==> src/rtl/exp_batch_sequencer_if.sv <==
// Handshake and data bundle between the batch sequencer, its operand ROM, the exp engine and the display.
// Latency: none. This is a wiring bundle only.
// Backpressure: none in the bundle itself. The engine stalls the sequencer through eng_done, and the user stalls it through step.
//
// Signals
//   start, step_mode, step       : user controls (level switches), toward the sequencer
//   rom_addr / rom_q             : ROM read port; rom_q follows rom_addr by the ROM latency
//   eng_x, eng_start             : operand and one-cycle start pulse toward the engine
//   eng_done, eng_intpart/frac   : completion and result from the engine
//   res_*, busy, done,
//   timeout_err                  : display-facing results and status from the sequencer
//
// Modports: master = sequencer side, slave = environment side (ROM, engine, user, display).
interface exp_batch_sequencer_if #(
    parameter int ADDR_W = 8
);
    logic              start;
    logic              step_mode;
    logic              step;
    logic [ADDR_W-1:0] rom_addr;
    logic [15:0]       rom_q;
    logic [15:0]       eng_x;
    logic              eng_start;
    logic              eng_done;
    logic [1:0]        eng_intpart;
    logic [15:0]       eng_fracpart;
    logic [1:0]        res_int;
    logic [15:0]       res_frac;
    logic [ADDR_W-1:0] res_addr;
    logic              res_valid;
    logic              busy;
    logic              done;
    logic              timeout_err;

    modport master (
        input  start, step_mode, step, rom_q, eng_done, eng_intpart, eng_fracpart,
        output rom_addr, eng_x, eng_start, res_int, res_frac, res_addr, res_valid,
               busy, done, timeout_err
    );

    modport slave (
        output start, step_mode, step, rom_q, eng_done, eng_intpart, eng_fracpart,
        input  rom_addr, eng_x, eng_start, res_int, res_frac, res_addr, res_valid,
               busy, done, timeout_err
    );
endinterface

==> src/rtl/exp_batch_sequencer.sv <==
// Walks ROM operands 0..COUNT-1 through the exp engine and captures each result for display.
// Latency: first eng_start comes ROM_LAT+2 cycles after the start edge; each item then takes ROM_LAT+4+engine cycles.
// Backpressure: waits in WAIT for eng_done (watchdog bounded); in step mode, waits in HOLD after each result until a step edge.
//
// Ports
//   clk     : system clock
//   rst     : asynchronous active-low reset; every output returns to 0
//   bus_io  : exp_batch_sequencer_if.master (ROM port, engine port, user controls, results/status)
module exp_batch_sequencer #(
    parameter int ADDR_W  = 8,
    parameter int COUNT   = 256,
    parameter int ROM_LAT = 1,
    parameter int TIMEOUT = 1023
) (
    input  logic                         clk,
    input  logic                         rst,
    exp_batch_sequencer_if.master        bus_io
);

    localparam logic [3:0] S_IDLE    = 4'd0;
    localparam logic [3:0] S_ROMWAIT = 4'd1;
    localparam logic [3:0] S_LATCH   = 4'd2;
    localparam logic [3:0] S_START   = 4'd3;
    localparam logic [3:0] S_WAIT    = 4'd4;
    localparam logic [3:0] S_STORE   = 4'd5;
    localparam logic [3:0] S_HOLD    = 4'd6;
    localparam logic [3:0] S_NEXT    = 4'd7;
    localparam logic [3:0] S_DONE    = 4'd8;

    localparam int LAT_W = (ROM_LAT > 1) ? $clog2(ROM_LAT) : 1;
    localparam int WD_W  = (TIMEOUT > 1) ? $clog2(TIMEOUT) : 1;

    localparam logic [ADDR_W-1:0] LAST_ADDR = ADDR_W'(COUNT - 1);
    localparam logic [LAT_W-1:0]  LAT_LAST  = LAT_W'(ROM_LAT - 1);
    // The eng_start cycle counts toward the watchdog budget. The abort therefore
    // lands exactly TIMEOUT cycles after eng_start. The watchdog reads 0 in the
    // first WAIT cycle, so the last WAIT cycle is the one where it reads TIMEOUT-2.
    // With TIMEOUT=1 this still leaves one WAIT cycle.
    localparam logic [WD_W-1:0]   WD_LAST   = WD_W'((TIMEOUT >= 2) ? (TIMEOUT - 2) : 0);

    logic [3:0]        state_q,    state_d;
    logic              start_q;
    logic              step_q;
    logic [ADDR_W-1:0] rom_addr_q, rom_addr_d;
    logic [15:0]       eng_x_q,    eng_x_d;
    logic [LAT_W-1:0]  lat_q,      lat_d;
    logic [WD_W-1:0]   wd_q,       wd_d;
    logic [1:0]        res_int_q,  res_int_d;
    logic [15:0]       res_frac_q, res_frac_d;
    logic [ADDR_W-1:0] res_addr_q, res_addr_d;
    logic              to_err_q,   to_err_d;

    logic start_edge;
    logic step_edge;

    // The switches are registered once. A rising edge is the current level high while the previous level was low.
    assign start_edge = bus_io.start & ~start_q;
    assign step_edge  = bus_io.step  & ~step_q;

    always_comb begin
        state_d    = state_q;
        rom_addr_d = rom_addr_q;
        eng_x_d    = eng_x_q;
        lat_d      = lat_q;
        wd_d       = wd_q;
        res_int_d  = res_int_q;
        res_frac_d = res_frac_q;
        res_addr_d = res_addr_q;
        to_err_d   = to_err_q;

        case (state_q)
            // DONE restarts exactly like IDLE. A new run clears any stale watchdog error.
            S_IDLE, S_DONE: begin
                if (start_edge) begin
                    rom_addr_d = '0;
                    to_err_d   = 1'b0;
                    lat_d      = '0;
                    state_d    = S_ROMWAIT;
                end
            end

            // Count ROM_LAT cycles from the address change, so rom_q is current when we reach LATCH.
            S_ROMWAIT: begin
                if (lat_q == LAT_LAST) begin
                    state_d = S_LATCH;
                end else begin
                    lat_d = lat_q + 1'b1;
                end
            end

            S_LATCH: begin
                eng_x_d = bus_io.rom_q;
                state_d = S_START;
            end

            S_START: begin
                wd_d    = '0;
                state_d = S_WAIT;
            end

            // The result registers load on the same edge that enters STORE.
            // This way res_* are already valid during the res_valid pulse, not one cycle after it.
            // An aborted run never reaches this load, so earlier results survive a timeout.
            S_WAIT: begin
                if (bus_io.eng_done) begin
                    res_int_d  = bus_io.eng_intpart;
                    res_frac_d = bus_io.eng_fracpart;
                    res_addr_d = rom_addr_q;
                    state_d    = S_STORE;
                end else if (wd_q >= WD_LAST) begin
                    to_err_d = 1'b1;
                    state_d  = S_DONE;
                end else begin
                    wd_d = wd_q + 1'b1;
                end
            end

            S_STORE: begin
                state_d = bus_io.step_mode ? S_HOLD : S_NEXT;
            end

            // step_mode is read as a level. Dropping it releases the pause, just as a step edge does.
            S_HOLD: begin
                if (step_edge || !bus_io.step_mode) begin
                    state_d = S_NEXT;
                end
            end

            // The address stops at the last operand. It never wraps.
            S_NEXT: begin
                if (rom_addr_q == LAST_ADDR) begin
                    state_d = S_DONE;
                end else begin
                    rom_addr_d = rom_addr_q + 1'b1;
                    lat_d      = '0;
                    state_d    = S_ROMWAIT;
                end
            end

            default: begin
                state_d = S_IDLE;
            end
        endcase
    end

    always_ff @(posedge clk or negedge rst) begin
        if (!rst) begin
            state_q    <= S_IDLE;
            start_q    <= 1'b0;
            step_q     <= 1'b0;
            rom_addr_q <= '0;
            eng_x_q    <= '0;
            lat_q      <= '0;
            wd_q       <= '0;
            res_int_q  <= '0;
            res_frac_q <= '0;
            res_addr_q <= '0;
            to_err_q   <= 1'b0;
        end else begin
            state_q    <= state_d;
            start_q    <= bus_io.start;
            step_q     <= bus_io.step;
            rom_addr_q <= rom_addr_d;
            eng_x_q    <= eng_x_d;
            lat_q      <= lat_d;
            wd_q       <= wd_d;
            res_int_q  <= res_int_d;
            res_frac_q <= res_frac_d;
            res_addr_q <= res_addr_d;
            to_err_q   <= to_err_d;
        end
    end

    // The pulses and status flags decode straight from the state register.
    // Reset therefore clears them at once, and no eng_start can be left pending.
    assign bus_io.rom_addr    = rom_addr_q;
    assign bus_io.eng_x       = eng_x_q;
    assign bus_io.eng_start   = (state_q == S_START);
    assign bus_io.res_int     = res_int_q;
    assign bus_io.res_frac    = res_frac_q;
    assign bus_io.res_addr    = res_addr_q;
    assign bus_io.res_valid   = (state_q == S_STORE);
    assign bus_io.busy        = (state_q != S_IDLE) && (state_q != S_DONE);
    assign bus_io.done        = (state_q == S_DONE);
    assign bus_io.timeout_err = to_err_q;

endmodule

==> src/flat_wrapper.sv <==
// flat-port wrapper written by rule: the top's interface ports become plain ports
module exp_batch_sequencer_flat 
#(
    parameter int ADDR_W  = 8,
    parameter int COUNT   = 256,
    parameter int ROM_LAT = 1,
    parameter int TIMEOUT = 1023
)
  (clk, rst, bus_io_start, bus_io_step_mode, bus_io_step, bus_io_rom_q, bus_io_eng_done, bus_io_eng_intpart, bus_io_eng_fracpart, bus_io_rom_addr, bus_io_eng_x, bus_io_eng_start, bus_io_res_int, bus_io_res_frac, bus_io_res_addr, bus_io_res_valid, bus_io_busy, bus_io_done, bus_io_timeout_err);
  exp_batch_sequencer_if #(.ADDR_W(ADDR_W)) bus_io_i ();
  input  logic clk;
  input  logic rst;
  input wire logic [$bits(bus_io_i.start)-1:0] bus_io_start;
  input wire logic [$bits(bus_io_i.step_mode)-1:0] bus_io_step_mode;
  input wire logic [$bits(bus_io_i.step)-1:0] bus_io_step;
  input wire logic [$bits(bus_io_i.rom_q)-1:0] bus_io_rom_q;
  input wire logic [$bits(bus_io_i.eng_done)-1:0] bus_io_eng_done;
  input wire logic [$bits(bus_io_i.eng_intpart)-1:0] bus_io_eng_intpart;
  input wire logic [$bits(bus_io_i.eng_fracpart)-1:0] bus_io_eng_fracpart;
  output wire logic [$bits(bus_io_i.rom_addr)-1:0] bus_io_rom_addr;
  output wire logic [$bits(bus_io_i.eng_x)-1:0] bus_io_eng_x;
  output wire logic [$bits(bus_io_i.eng_start)-1:0] bus_io_eng_start;
  output wire logic [$bits(bus_io_i.res_int)-1:0] bus_io_res_int;
  output wire logic [$bits(bus_io_i.res_frac)-1:0] bus_io_res_frac;
  output wire logic [$bits(bus_io_i.res_addr)-1:0] bus_io_res_addr;
  output wire logic [$bits(bus_io_i.res_valid)-1:0] bus_io_res_valid;
  output wire logic [$bits(bus_io_i.busy)-1:0] bus_io_busy;
  output wire logic [$bits(bus_io_i.done)-1:0] bus_io_done;
  output wire logic [$bits(bus_io_i.timeout_err)-1:0] bus_io_timeout_err;
  assign bus_io_i.start = bus_io_start;
  assign bus_io_i.step_mode = bus_io_step_mode;
  assign bus_io_i.step = bus_io_step;
  assign bus_io_i.rom_q = bus_io_rom_q;
  assign bus_io_i.eng_done = bus_io_eng_done;
  assign bus_io_i.eng_intpart = bus_io_eng_intpart;
  assign bus_io_i.eng_fracpart = bus_io_eng_fracpart;
  assign bus_io_rom_addr = bus_io_i.rom_addr;
  assign bus_io_eng_x = bus_io_i.eng_x;
  assign bus_io_eng_start = bus_io_i.eng_start;
  assign bus_io_res_int = bus_io_i.res_int;
  assign bus_io_res_frac = bus_io_i.res_frac;
  assign bus_io_res_addr = bus_io_i.res_addr;
  assign bus_io_res_valid = bus_io_i.res_valid;
  assign bus_io_busy = bus_io_i.busy;
  assign bus_io_done = bus_io_i.done;
  assign bus_io_timeout_err = bus_io_i.timeout_err;
  exp_batch_sequencer #(.ADDR_W(ADDR_W), .COUNT(COUNT), .ROM_LAT(ROM_LAT), .TIMEOUT(TIMEOUT)) u_core (.clk(clk), .rst(rst), .bus_io(bus_io_i));
endmodule
==> config.mk <==
export PLATFORM = asap7
export DESIGN_NAME = exp_batch_sequencer_flat
export DESIGN_NICKNAME = d
export VERILOG_FILES = /design/src/rtl/exp_batch_sequencer_if.sv /design/src/rtl/exp_batch_sequencer.sv /design/src/flat_wrapper.sv
export SDC_FILE = /design/constraint.sdc
export NUM_CORES = 1
export LEC_CHECK = 0
export BUFFER_PORTS_ARGS = -buffer_cell BUFx2_ASAP7_75t_R
export CAP_MARGIN = 20
export CORE_UTILIZATION = 50
export CORNER = WC
export CTS_CLUSTER_DIAMETER = 40
export CTS_CLUSTER_SIZE = 8
export DETAILED_ROUTE_END_ITERATION = 8
export PLACE_DENSITY = 0.82
export RECOVER_POWER = 100
export SLEW_MARGIN = 10
export SYNTH_ARGS = -nofsm -noshare
export SYNTH_HDL_FRONTEND = slang
export SYNTH_SLANG_ARGS = --single-unit
==> constraint.sdc <==
# times in ps, capacitances in fF
create_clock -name clk -period 570 [get_ports clk]
set_input_delay 28.5 -clock clk [delete_from_list [all_inputs] [get_ports clk]]
set_output_delay 28.5 -clock clk [all_outputs]
set_load 2 [all_outputs]
==> flow_metrics.tcl, run 1 <==
set metrics [dict create \
    cellPowerDensity_nw_per_um2 6930 \
    clk_pin_slew_ps 54 \
    min_period_over_period_pct 82.7 \
    grt_pass1_vias 3853 \
    max_slew_margin_pct -7.26 \
    clock_latency_ps 95 \
    area_delta_synth_final_pct 37.1 \
    gr-total-overflow 0 \
    min_period_ps 471 \
    maxSlewViolCount 50 \
    synth_top_flop_cell "DFFASRHQNx1" \
    core_region_area_um2 95.0 \
    cts_root_buffer "BUFx2" \
    synth_area_um2 48.3 \
    cp-start-kind "register" \
    port_buffers 94 \
    post-cts-setup-buffer-count 0 \
    via_per_inst 6.18 \
    wl_mm 1.04 \
    min_from "bus_io_eng_fracpart[10]" \
    cts_buffer_depth 2 \
    crit_path_frequent_cell "AND3x1" \
    diodes 0 \
    grt_use_total_pct 9.23 \
    setup_tns_ps 0 \
    drt-m2-wl_um 356 \
    end_kind "register" \
    synth_area_per_cell_um2 0.142 \
    cp.required_ps 636 \
    die_y_um 11.8 \
    syn_inst 341 \
    htreeDepth 3 \
    yosysTopAreaCellShare_pct 52.6 \
    ir_drop_mv 2.79 \
    cts_hold_buf 74 \
    cpPeakStageDelay_ps 141 \
    design_area_um2 66.2 \
    ios 95 \
    timing.rr.start "u_core.state_q[3]" \
    wl_per_cell_um 1.60 \
    ys_seq_area_share_pct 52.6 \
    layout.nets 615 \
    min_path_type "primary input to register" \
    die_w_um 11.8 \
    initial_core_util_pct 50.8 \
    hold_viol 0 \
    layout-drive-gt1-share_pct 41.0 \
    grt_max_degree 50 \
    placed_area_um2 58.9 \
    synth_cell_types 29 \
    synth_top_cell_by_area "DFFASRHQNx1" \
    m4_length_um 134 \
    cp_max_fo 26 \
    cts_tree "built" \
    dr_wl_m3_um 508 \
    dr.pass1.iters 4 \
    gp_congestion 0.547 \
    setup_viol 0 \
    vias 4030 \
    p_leak_nw 651 \
    worstMarginPinSlew_ps 343 \
    grt_first_pass_wirelength_mm 1.70 \
    rsz0062_at_grt "no" \
    startpoint "u_core.state_q[3]" \
    stdcell_count 652 \
    yosys-top-cells-area "DFFASRHQNx1 (53%), AO21x1 (11%), INVx1 (5.4%), OA21x2 (4.7%), AND3x1 (4.3%)" \
    cts_buffers 9 \
    drt_iter0_markers 121 \
    cts_sinks 67 \
    ys_seq_elements 67 \
    crit_path_top_delay_cell "DFFASRHQNx1" \
    post-place-cells 559 \
    synth_warnings 1 \
    hpwlAfterDp_um 692 \
    crit_type "register to register" \
    total_power_w 0.000458 \
    arrival_ps 537 \
    fmax_ghz 2.12 \
    crit_chain "AND3x1 > BUFx2 > AND3x1 > AO21x1" \
    clock_skew_ps 10.1 \
    num_rows 36 \
    status "complete, but fails checks" \
    die-area_um2 140 \
    whs_ps 7.47 \
    drc_errors 0 \
    failed_checks "slew limit" \
    async_reset_ff_share_pct 100 \
    ant_nets 0 \
    cap_violations 0 \
]
## where the power goes
| group | switching (W) | internal (W) |
|---|---|---|
| clock | 0.0000402 | 0.0000284 |
| combinational | 0.000104 | 0.000106 |
| sequential | 0.0000264 | 0.000153 |
## kinds of logic after synthesis
family                 synth area share (%)
AO/OA/AOI/OAI                          21.4
XOR/XNOR                              0.332
buffers and inverters                  9.00
flip-flops                             52.6
other                                0.0906
AND/OR/NAND/NOR                        16.6
## layout make-up
| type | instances | area (um^2) |
|---|---|---|
| Tap cell | 72 | 2.10 |
| Tie cell | 67 | 2.93 |
| Multi-Input combinational cell | 192 | 18.4 |
| Timing Repair Buffer | 178 | 13.0 |
| Fill cell | 433 | 28.8 |
| Clock inverter | 4 | 0.569 |
| Clock buffer | 12 | 1.14 |
| Inverter | 60 | 2.62 |
| Sequential cell | 67 | 25.4 |
## per-stage QoR
step	utilization [%]	setup WS, ps
after floorplan	-	142
after global placement	62.0	118
after detailed placement	62.0	109
after CTS	69.6	101
after global routing	69.6	83.2
final	69.6	98.7
## path summary, 6_finish.rpt
path,end,slack (ps),depth (start not counted)
worst min register to register,u_core.bus_io.rom_addr[7],97,1
worst max-delay path,u_core.bus_io.res_frac[10],99,4
max in group asynchronous,u_core.bus_io.rom_addr[4],380,5
worst max register to register,u_core.bus_io.res_frac[10],99,4
worst min-delay path,u_core.bus_io.res_frac[10],7,4
min in group asynchronous,u_core.wd_q[4],21,5
## flip-flops by register name, summed over array words and instances (netlist names)
register	count
u_core.bus_io.eng_x	16
u_core.bus_io.res_frac	16
u_core.wd_q	10
u_core.bus_io.res_addr	8
u_core.bus_io.rom_addr	8
u_core.state_q	4
u_core.bus_io.res_int	2
u_core.bus_io.timeout_err	1
u_core.start_q	1
u_core.step_q	1
## layer usage
layer / vias to the layer above / share of wire, % / track usage [%]
M1: 1523 / - / -
M3: 298 / 49 / 19.2
M5: 0 / 3.8 / 2.44
M7: - / 0 / 0
M2: 2158 / 34 / 20.6
M4: 51 / 13 / 3.05
M6: 0 / 0 / 0
## cells in the final DEF (no fill, tap or decap)
cell type and n:
INVx4 2, INVx1 60, BUFx10 2, AO21x1 58, AO32x1 2, XOR2x2 1, NAND2x1 4, AND3x1 24
AND2x2 8, AND4x1 6, INVx3 1, OR4x1 6, OR2x4 2, OA21x2 22, OR3x1 7, DFFASRHQNx1 67
OAI21x1 12, NAND2x2 1, TIEHIx1 67, AND4x2 1, AO21x2 3, OR5x2 1, OA31x2 1, NOR2x1 20
BUFx2 188, OR2x2 4, CKINVDCx5p33 1, AOI21x1 6, OR5x1 2, AO221x1 1
## critical path, delay by kind of cell, from the launching register on
| family | cells | cell delay [ps] |
|---|---|---|
| and+or+nand+nor | 2 | 162 |
| DFF | 1 | 141 |
| buffers and inverters | 1 | 108 |
| AOI/OAI and AO/OA | 1 | 28 |
## synth_stat cells, types with 3 or more instances
cell type / count
OAI21x1: 12
AO21x1: 58
BUFx2: 16
OR2x2: 4
INVx1: 60
BUFx3: 3
AND2x2: 7
AO21x2: 3
AND4x1: 6
OA21x2: 22
NAND2x1: 4
AND3x1: 24
OR3x1: 7
OR4x1: 6
DFFASRHQNx1: 67
NOR2x1: 20
AOI21x1: 6
No activity file was read; power rests on OpenSTA's default activity.
==> inputs of run 2 (changes only) <==
- ABC_AREA: unset -> 1
- PLACE_DENSITY: 0.82 -> 0.85
- clock period: 570 -> 410 ps (I/O delays scaled with it)
==> flow_metrics.tcl, run 2 <==
set metrics [dict create \
    status "complete, no violations" \
    die-area_um2 149 \
    fin_util_pct 75.2 \
    min_period_ps 399 \
    hold_viol 0 \
    synth_cell_types 27 \
    ir_drop_mv 5.54 \
    cp.required_ps 481 \
    core_region_area_um2 101 \
    drc_errors 0 \
    yosysTopAreaCellShare_pct 48.6 \
    r2r_end "u_core.bus_io.eng_x[15]" \
    yosys-top-cells-area "DFFASRHQNx1 (49%), NOR2x1 (10%), AO21x1 (7.5%), NAND2x1 (7.2%), INVx1 (5.7%)" \
    min_path_type "primary input to register" \
    placed_area_um2 64.3 \
    hold_depth 6 \
    wl_mm 1.25 \
    p_seq_share_pct 33.1 \
    switching_share_pct 40.7 \
    via_per_inst 5.75 \
    synth_top_flop_cell "DFFASRHQNx1" \
    gp_congestion 0.528 \
    synth_area_um2 52.3 \
    fill_cells 449 \
    synth_warnings 1 \
    power.switching_w 0.000330 \
    setup_viol 0 \
    min_period_over_period_pct 97.2 \
    grt_pass1_vias 4351 \
    clock_skew_ps 8.62 \
    yosys-top-cells-count "INVx1 (68), DFFASRHQNx1 (67), NOR2x1 (61)" \
    ys_seq_area_share_pct 48.6 \
    drt_iter0_markers 128 \
    min_to "u_core.state_q[0]" \
    ff2ff_path_depth 8 \
    layout.nets 722 \
    clock_latency_ps 96 \
    hpwlAfterDp_um 785 \
    cp-start-kind "register" \
    initial_core_util_pct 51.5 \
    ys_seq_elements 67 \
    cellPowerDensity_nw_per_um2 10600 \
    vias 4377 \
    wl_per_cell_um 1.64 \
    comb_power_share_pct 53.9 \
    grt_use_total_pct 10.3 \
    layout-drive-gt1-share_pct 41.3 \
    synth_area_per_cell_um2 0.138 \
    cts_sinks 67 \
    ios 95 \
    worstMarginPinSlew_ps 232 \
    async_reset_ff_share_pct 100 \
    cts_root_buffer "BUFx2" \
    area_delta_synth_final_pct 45.9 \
    p_int_w 0.000480 \
    port_buffers 94 \
    diodes 0 \
    final_cell_mix "BUFx2 (238), INVx1 (68), DFFASRHQNx1 (67), TIEHIx1 (67), NOR2x1 (60)" \
    cap_violations 0 \
    maxSlewViolCount 0 \
    grt_max_degree 35 \
    die_y_um 12.2 \
    grt_first_pass_wirelength_mm 1.99 \
    cts_buffer_depth 2 \
    synth_top_cell_by_area "DFFASRHQNx1" \
    p_leak_nw 780 \
    rrSetupSlack_ps 11 \
    power_frac_clock_pct 13.0 \
    timing.rr.start "u_core.state_q[0]" \
    num_rows 37 \
    gr-total-overflow 0 \
    fmax_ghz 2.51 \
    arrival_ps 470 \
    synth.most_common_cell "INVx1" \
    min_from "bus_io_step_mode" \
    whs_ps 14.1 \
    max_slew_margin_pct 27.5 \
    cts_buffers 9 \
    mostFrequentLayoutCell "BUFx2" \
    cp_max_fo 16 \
    crit_type "register to register" \
    die_w_um 12.2 \
    end_kind "register" \
    design_area_um2 76.2 \
    htreeDepth 3 \
    clk_pin_slew_ps 53 \
    syn_inst 380 \
    total_power_w 0.000810 \
    cts_tree "built" \
    rsz0062_at_grt "yes" \
    dr.pass1.iters 3 \
    ant_nets 0 \
]
## run 2: changes by cell type after synthesis, moves of 9 or more
cell     delta
OA21x2     -22
AO21x1     -13
NAND2x1    +39
AND3x1     -19
NOR2x1     +41
NAND3x1     +9
## run 2: layer usage
layer / wire length, um / track usage (%) / vias up
M3: 645 / 21.7 / 321
M1: - / - / 1701
M7: 0 / 0 / -
M4: 140 / 3.23 / 62
M2: 401 / 21.9 / 2293
M6: 0 / 0 / 0
M5: 59 / 3.48 / 0
## run 2: cell type report
class                      instances  area (um^2)  share of cell area, %
clock inverter                     2        0.160                  0.210
sequential                        67         25.4                   33.3
multi-input combinational        227         22.8                   29.9
timing repair buffer             238         18.0                   23.6
tap                               74         2.16                   2.83
inverter                          72         3.25                   4.26
clock buffer                      14         1.52                   1.99
tie                               67         2.93                   3.84
## run 2: worst max-delay path, cell delays in order, from the launching register on
cell	delay (ps)
DFFASRHQNx1	120
BUFx3	42
INVx1	25
NOR2x1	35
AND2x4	40
BUFx12f	33
NOR2x1	19
AO21x1	27
BUFx2	27
## run 2: kinds of logic after synthesis
| family | Yosys count | synth area share [%] |
|---|---|---|
| buf+inv | 85 | 8.45 |
| simple gates | 146 | 27.0 |
| other cells | 1 | 0.0837 |
| compound gates | 79 | 15.3 |
| flops | 67 | 48.6 |
| xor+xnor | 2 | 0.614 |
## run 2: worst max-delay path by stage
stage | startpoint | endpoint | slack (ps) | cells after the start
floorplan | u_core.state_q[3] | u_core.bus_io.res_frac[11] | 20 | 7
CTS | u_core.state_q[1] | bus_io_done | 1 | 4
detailed placement | u_core.state_q[2] | u_core.wd_q[4] | 15 | 7
finish | u_core.state_q[0] | u_core.bus_io.eng_x[15] | 11 | 8
global placement | u_core.state_q[2] | u_core.wd_q[4] | 30 | 7
global route | u_core.state_q[0] | bus_io_done | -11 | 4
## run 2: power by group through the flow
stage               Combinational (W)  Sequential [W]  Clock [W]
finish                       0.000437        0.000269   0.000105
global route                 0.000459        0.000273   0.000112
CTS                          0.000411        0.000268   0.000105
detailed placement           0.000365        0.000274          0
global placement             0.000360        0.000271          0
floorplan                    0.000273        0.000268          0
## run 2: through the flow
| stage | TNS (ps) | setup WS (ps) | std cells |
|---|---|---|---|
| after floorplan | 0 | 20.1 | 446 |
| after global placement | 0 | 29.7 | 615 |
| after detailed placement | 0 | 15.3 | 615 |
| after CTS | 0 | 1.46 | 749 |
| after global routing | -13.8 | -11.0 | 761 |
| final | 0 | 11.4 | 761 |
## run 2: what timing repair did
| item | in CTS | in global routing |
|---|---|---|
| hold buffers | 113 | 4 |
| gates resized for setup | 1 | 13 |
| setup buffers | 5 | 6 |
| cloned | 0 | 2 |
| setup endpoints to repair | 3 | 23 |
| pin swaps | 2 | 4 |
| hold endpoints to repair | 74 | 4 |
==> inputs of run 3 (changes only) <==
- ABC_AREA: 1 -> 0
- CORE_UTILIZATION: 50 -> 49
- PLACE_DENSITY: 0.85 -> 0.84
==> flow_metrics.tcl, run 3 (synthesized netlist as in run 1, its figures left out) <==
set metrics [dict create \
    clock_latency_ps 98 \
    max_slew_margin_pct 21.1 \
    ir_drop_mv 4.15 \
    initial_core_util_pct 50.3 \
    area_delta_synth_final_pct 44.6 \
    drc_errors 0 \
    ios 95 \
    cts_sinks 67 \
    cp-start-kind "register" \
    layout.nets 659 \
    fill_cells 396 \
    cts_buffer_depth 2 \
    cts_tree "built" \
    die_y_um 11.9 \
    multiInputGateArea_um2 18.6 \
    wl_per_cell_um 1.74 \
    final_cell_mix "BUFx2 (226), DFFASRHQNx1 (67), TIEHIx1 (67)" \
    htreeDepth 3 \
    p_leak_nw 717 \
    whs_ps 7.65 \
    maxSlewViolCount 0 \
    hpwlAfterDp_um 765 \
    stdcell_count 696 \
    clk_pin_slew_ps 67 \
    total_power_w 0.000679 \
    status "complete, no violations" \
    min_period_ps 405 \
    vias 4326 \
    cap_violations 0 \
    clock_skew_ps 12.3 \
    gr-total-overflow 0 \
    diodes 0 \
    port_buffers 94 \
    regArea_um2 25.4 \
    end_kind "register" \
    m4_length_um 170 \
    routed.top_layer "M5" \
    hold_viol 0 \
    num_rows 36 \
    min_period_over_period_pct 98.7 \
    drt-m2-wl_um 397 \
    cp_max_fo 7 \
    dr.pass1.iters 4 \
    layout-drive-gt1-share_pct 45.4 \
    arrival_ps 477 \
    die_w_um 11.9 \
    cp.required_ps 482 \
    mostFrequentLayoutCell "BUFx2" \
    gp_congestion 0.580 \
    fmax_ghz 2.47 \
    hold_depth 6 \
    grt_first_pass_wirelength_mm 1.92 \
    grt_pass1_vias 4017 \
    min_path_type "primary input to register" \
    post-place-cells 580 \
    drt_iter0_markers 105 \
    setup_tns_ps 0 \
    cellPowerDensity_nw_per_um2 9720 \
    grt_max_degree 40 \
    grt_use_total_pct 10.6 \
    worstMarginPinSlew_ps 253 \
    dr_wl_m3_um 605 \
    crit_type "register to register" \
    ant_nets 0 \
    setup_viol 0 \
    cts_root_buffer "BUFx2" \
    wl_mm 1.21 \
    cts_buffers 9 \
    rsz0062_at_grt "yes" \
    ff2ff_path_depth 5 \
    via_per_inst 6.22 \
    die-area_um2 142 \
    core_region_area_um2 96.1 \
    fin_util_pct 72.7 \
]
==> run 3: cell count changes in the layout (fill, tap and decap cells not counted), sizes merged, moves of 4 or more <==
cell	before	now
OA21	0	22
AO21	48	61
OR2	1	6
OAI21	16	12
AND4	1	7
AND3	5	24
BUF	252	230
NOR3	6	0
OR4	0	6
INV	74	65
NAND2	44	6
NAND3	9	0
NOR2	64	20
AOI21	14	6
==> run 3: worst paths after layout <==
path | slack (ps) | start | endpoint
setup / recovery | 5 | u_core.bus_io.rom_addr[4] | u_core.bus_io.rom_addr[1]
hold / removal | 8 | bus_io_eng_done | u_core.state_q[3]
setup reg to reg | 5 | u_core.bus_io.rom_addr[4] | u_core.bus_io.rom_addr[1]
hold reg to reg | 101 | u_core.bus_io.rom_addr[7] | u_core.bus_io.rom_addr[7]
max in group asynchronous | 271 | rst | u_core.wd_q[8]
min in group asynchronous | 55 | rst | u_core.bus_io.rom_addr[1]
==> run 3: layer usage <==
metal	track usage (%)	vias up
M5	2.46	0
M7	0	-
M4	3.04	42
M6	0	0
M2	23.6	2285
M3	22.6	387
M1	-	1612
==> run 3: critical path: stages (launching register included) <==
cell and delay, ps:
DFFASRHQNx1 111, OR5x1 77, OR4x1 64, AOI21x1 50, OR2x2 46, AO21x2 29
==> run 3: timing repair <==
item / CTS / global route
setup buffers: 2 / 2
gates resized for setup: 0 / 5
endpoints found under the hold margin: 79 / 0
cloned: 0 / 1
hold buffers: 95 / 0
pin swaps: 4 / 9
setup endpoints to repair: 5 / 35
==> run 3: final cells by class <==
cell class,instances,share of cell area [%]
flip-flops and latches,67,36.4
multi-input cells,193,26.7
clock buffers,9,0.940
tie cells,67,4.20
well taps,72,3.01
clock inverters,7,1.65
repair buffers,221,23.3
inverters,60,3.76
==> run 3: per-stage QoR <==
stage / instance area (um^2) / worst slack [ps]
6_report: 69.8 / 5.46
5_1_grt: 69.8 / -6.70
4_1_cts: 69.5 / 1.62
3_5_place_dp: 60.7 / 11.6
3_3_place_gp: 60.7 / 13.1
2_1_floorplan: 51.2 / -12.0
==> run 3: report_power, final <==
part / total [W] / internal, W / switching (W)
Sequential: 0.000241 / 0.000212 / 0.0000286
Clock: 0.0000916 / 0.0000271 / 0.0000645
Combinational: 0.000346 / 0.000175 / 0.000170
Total: 0.000679 / 0.000414 / 0.000263
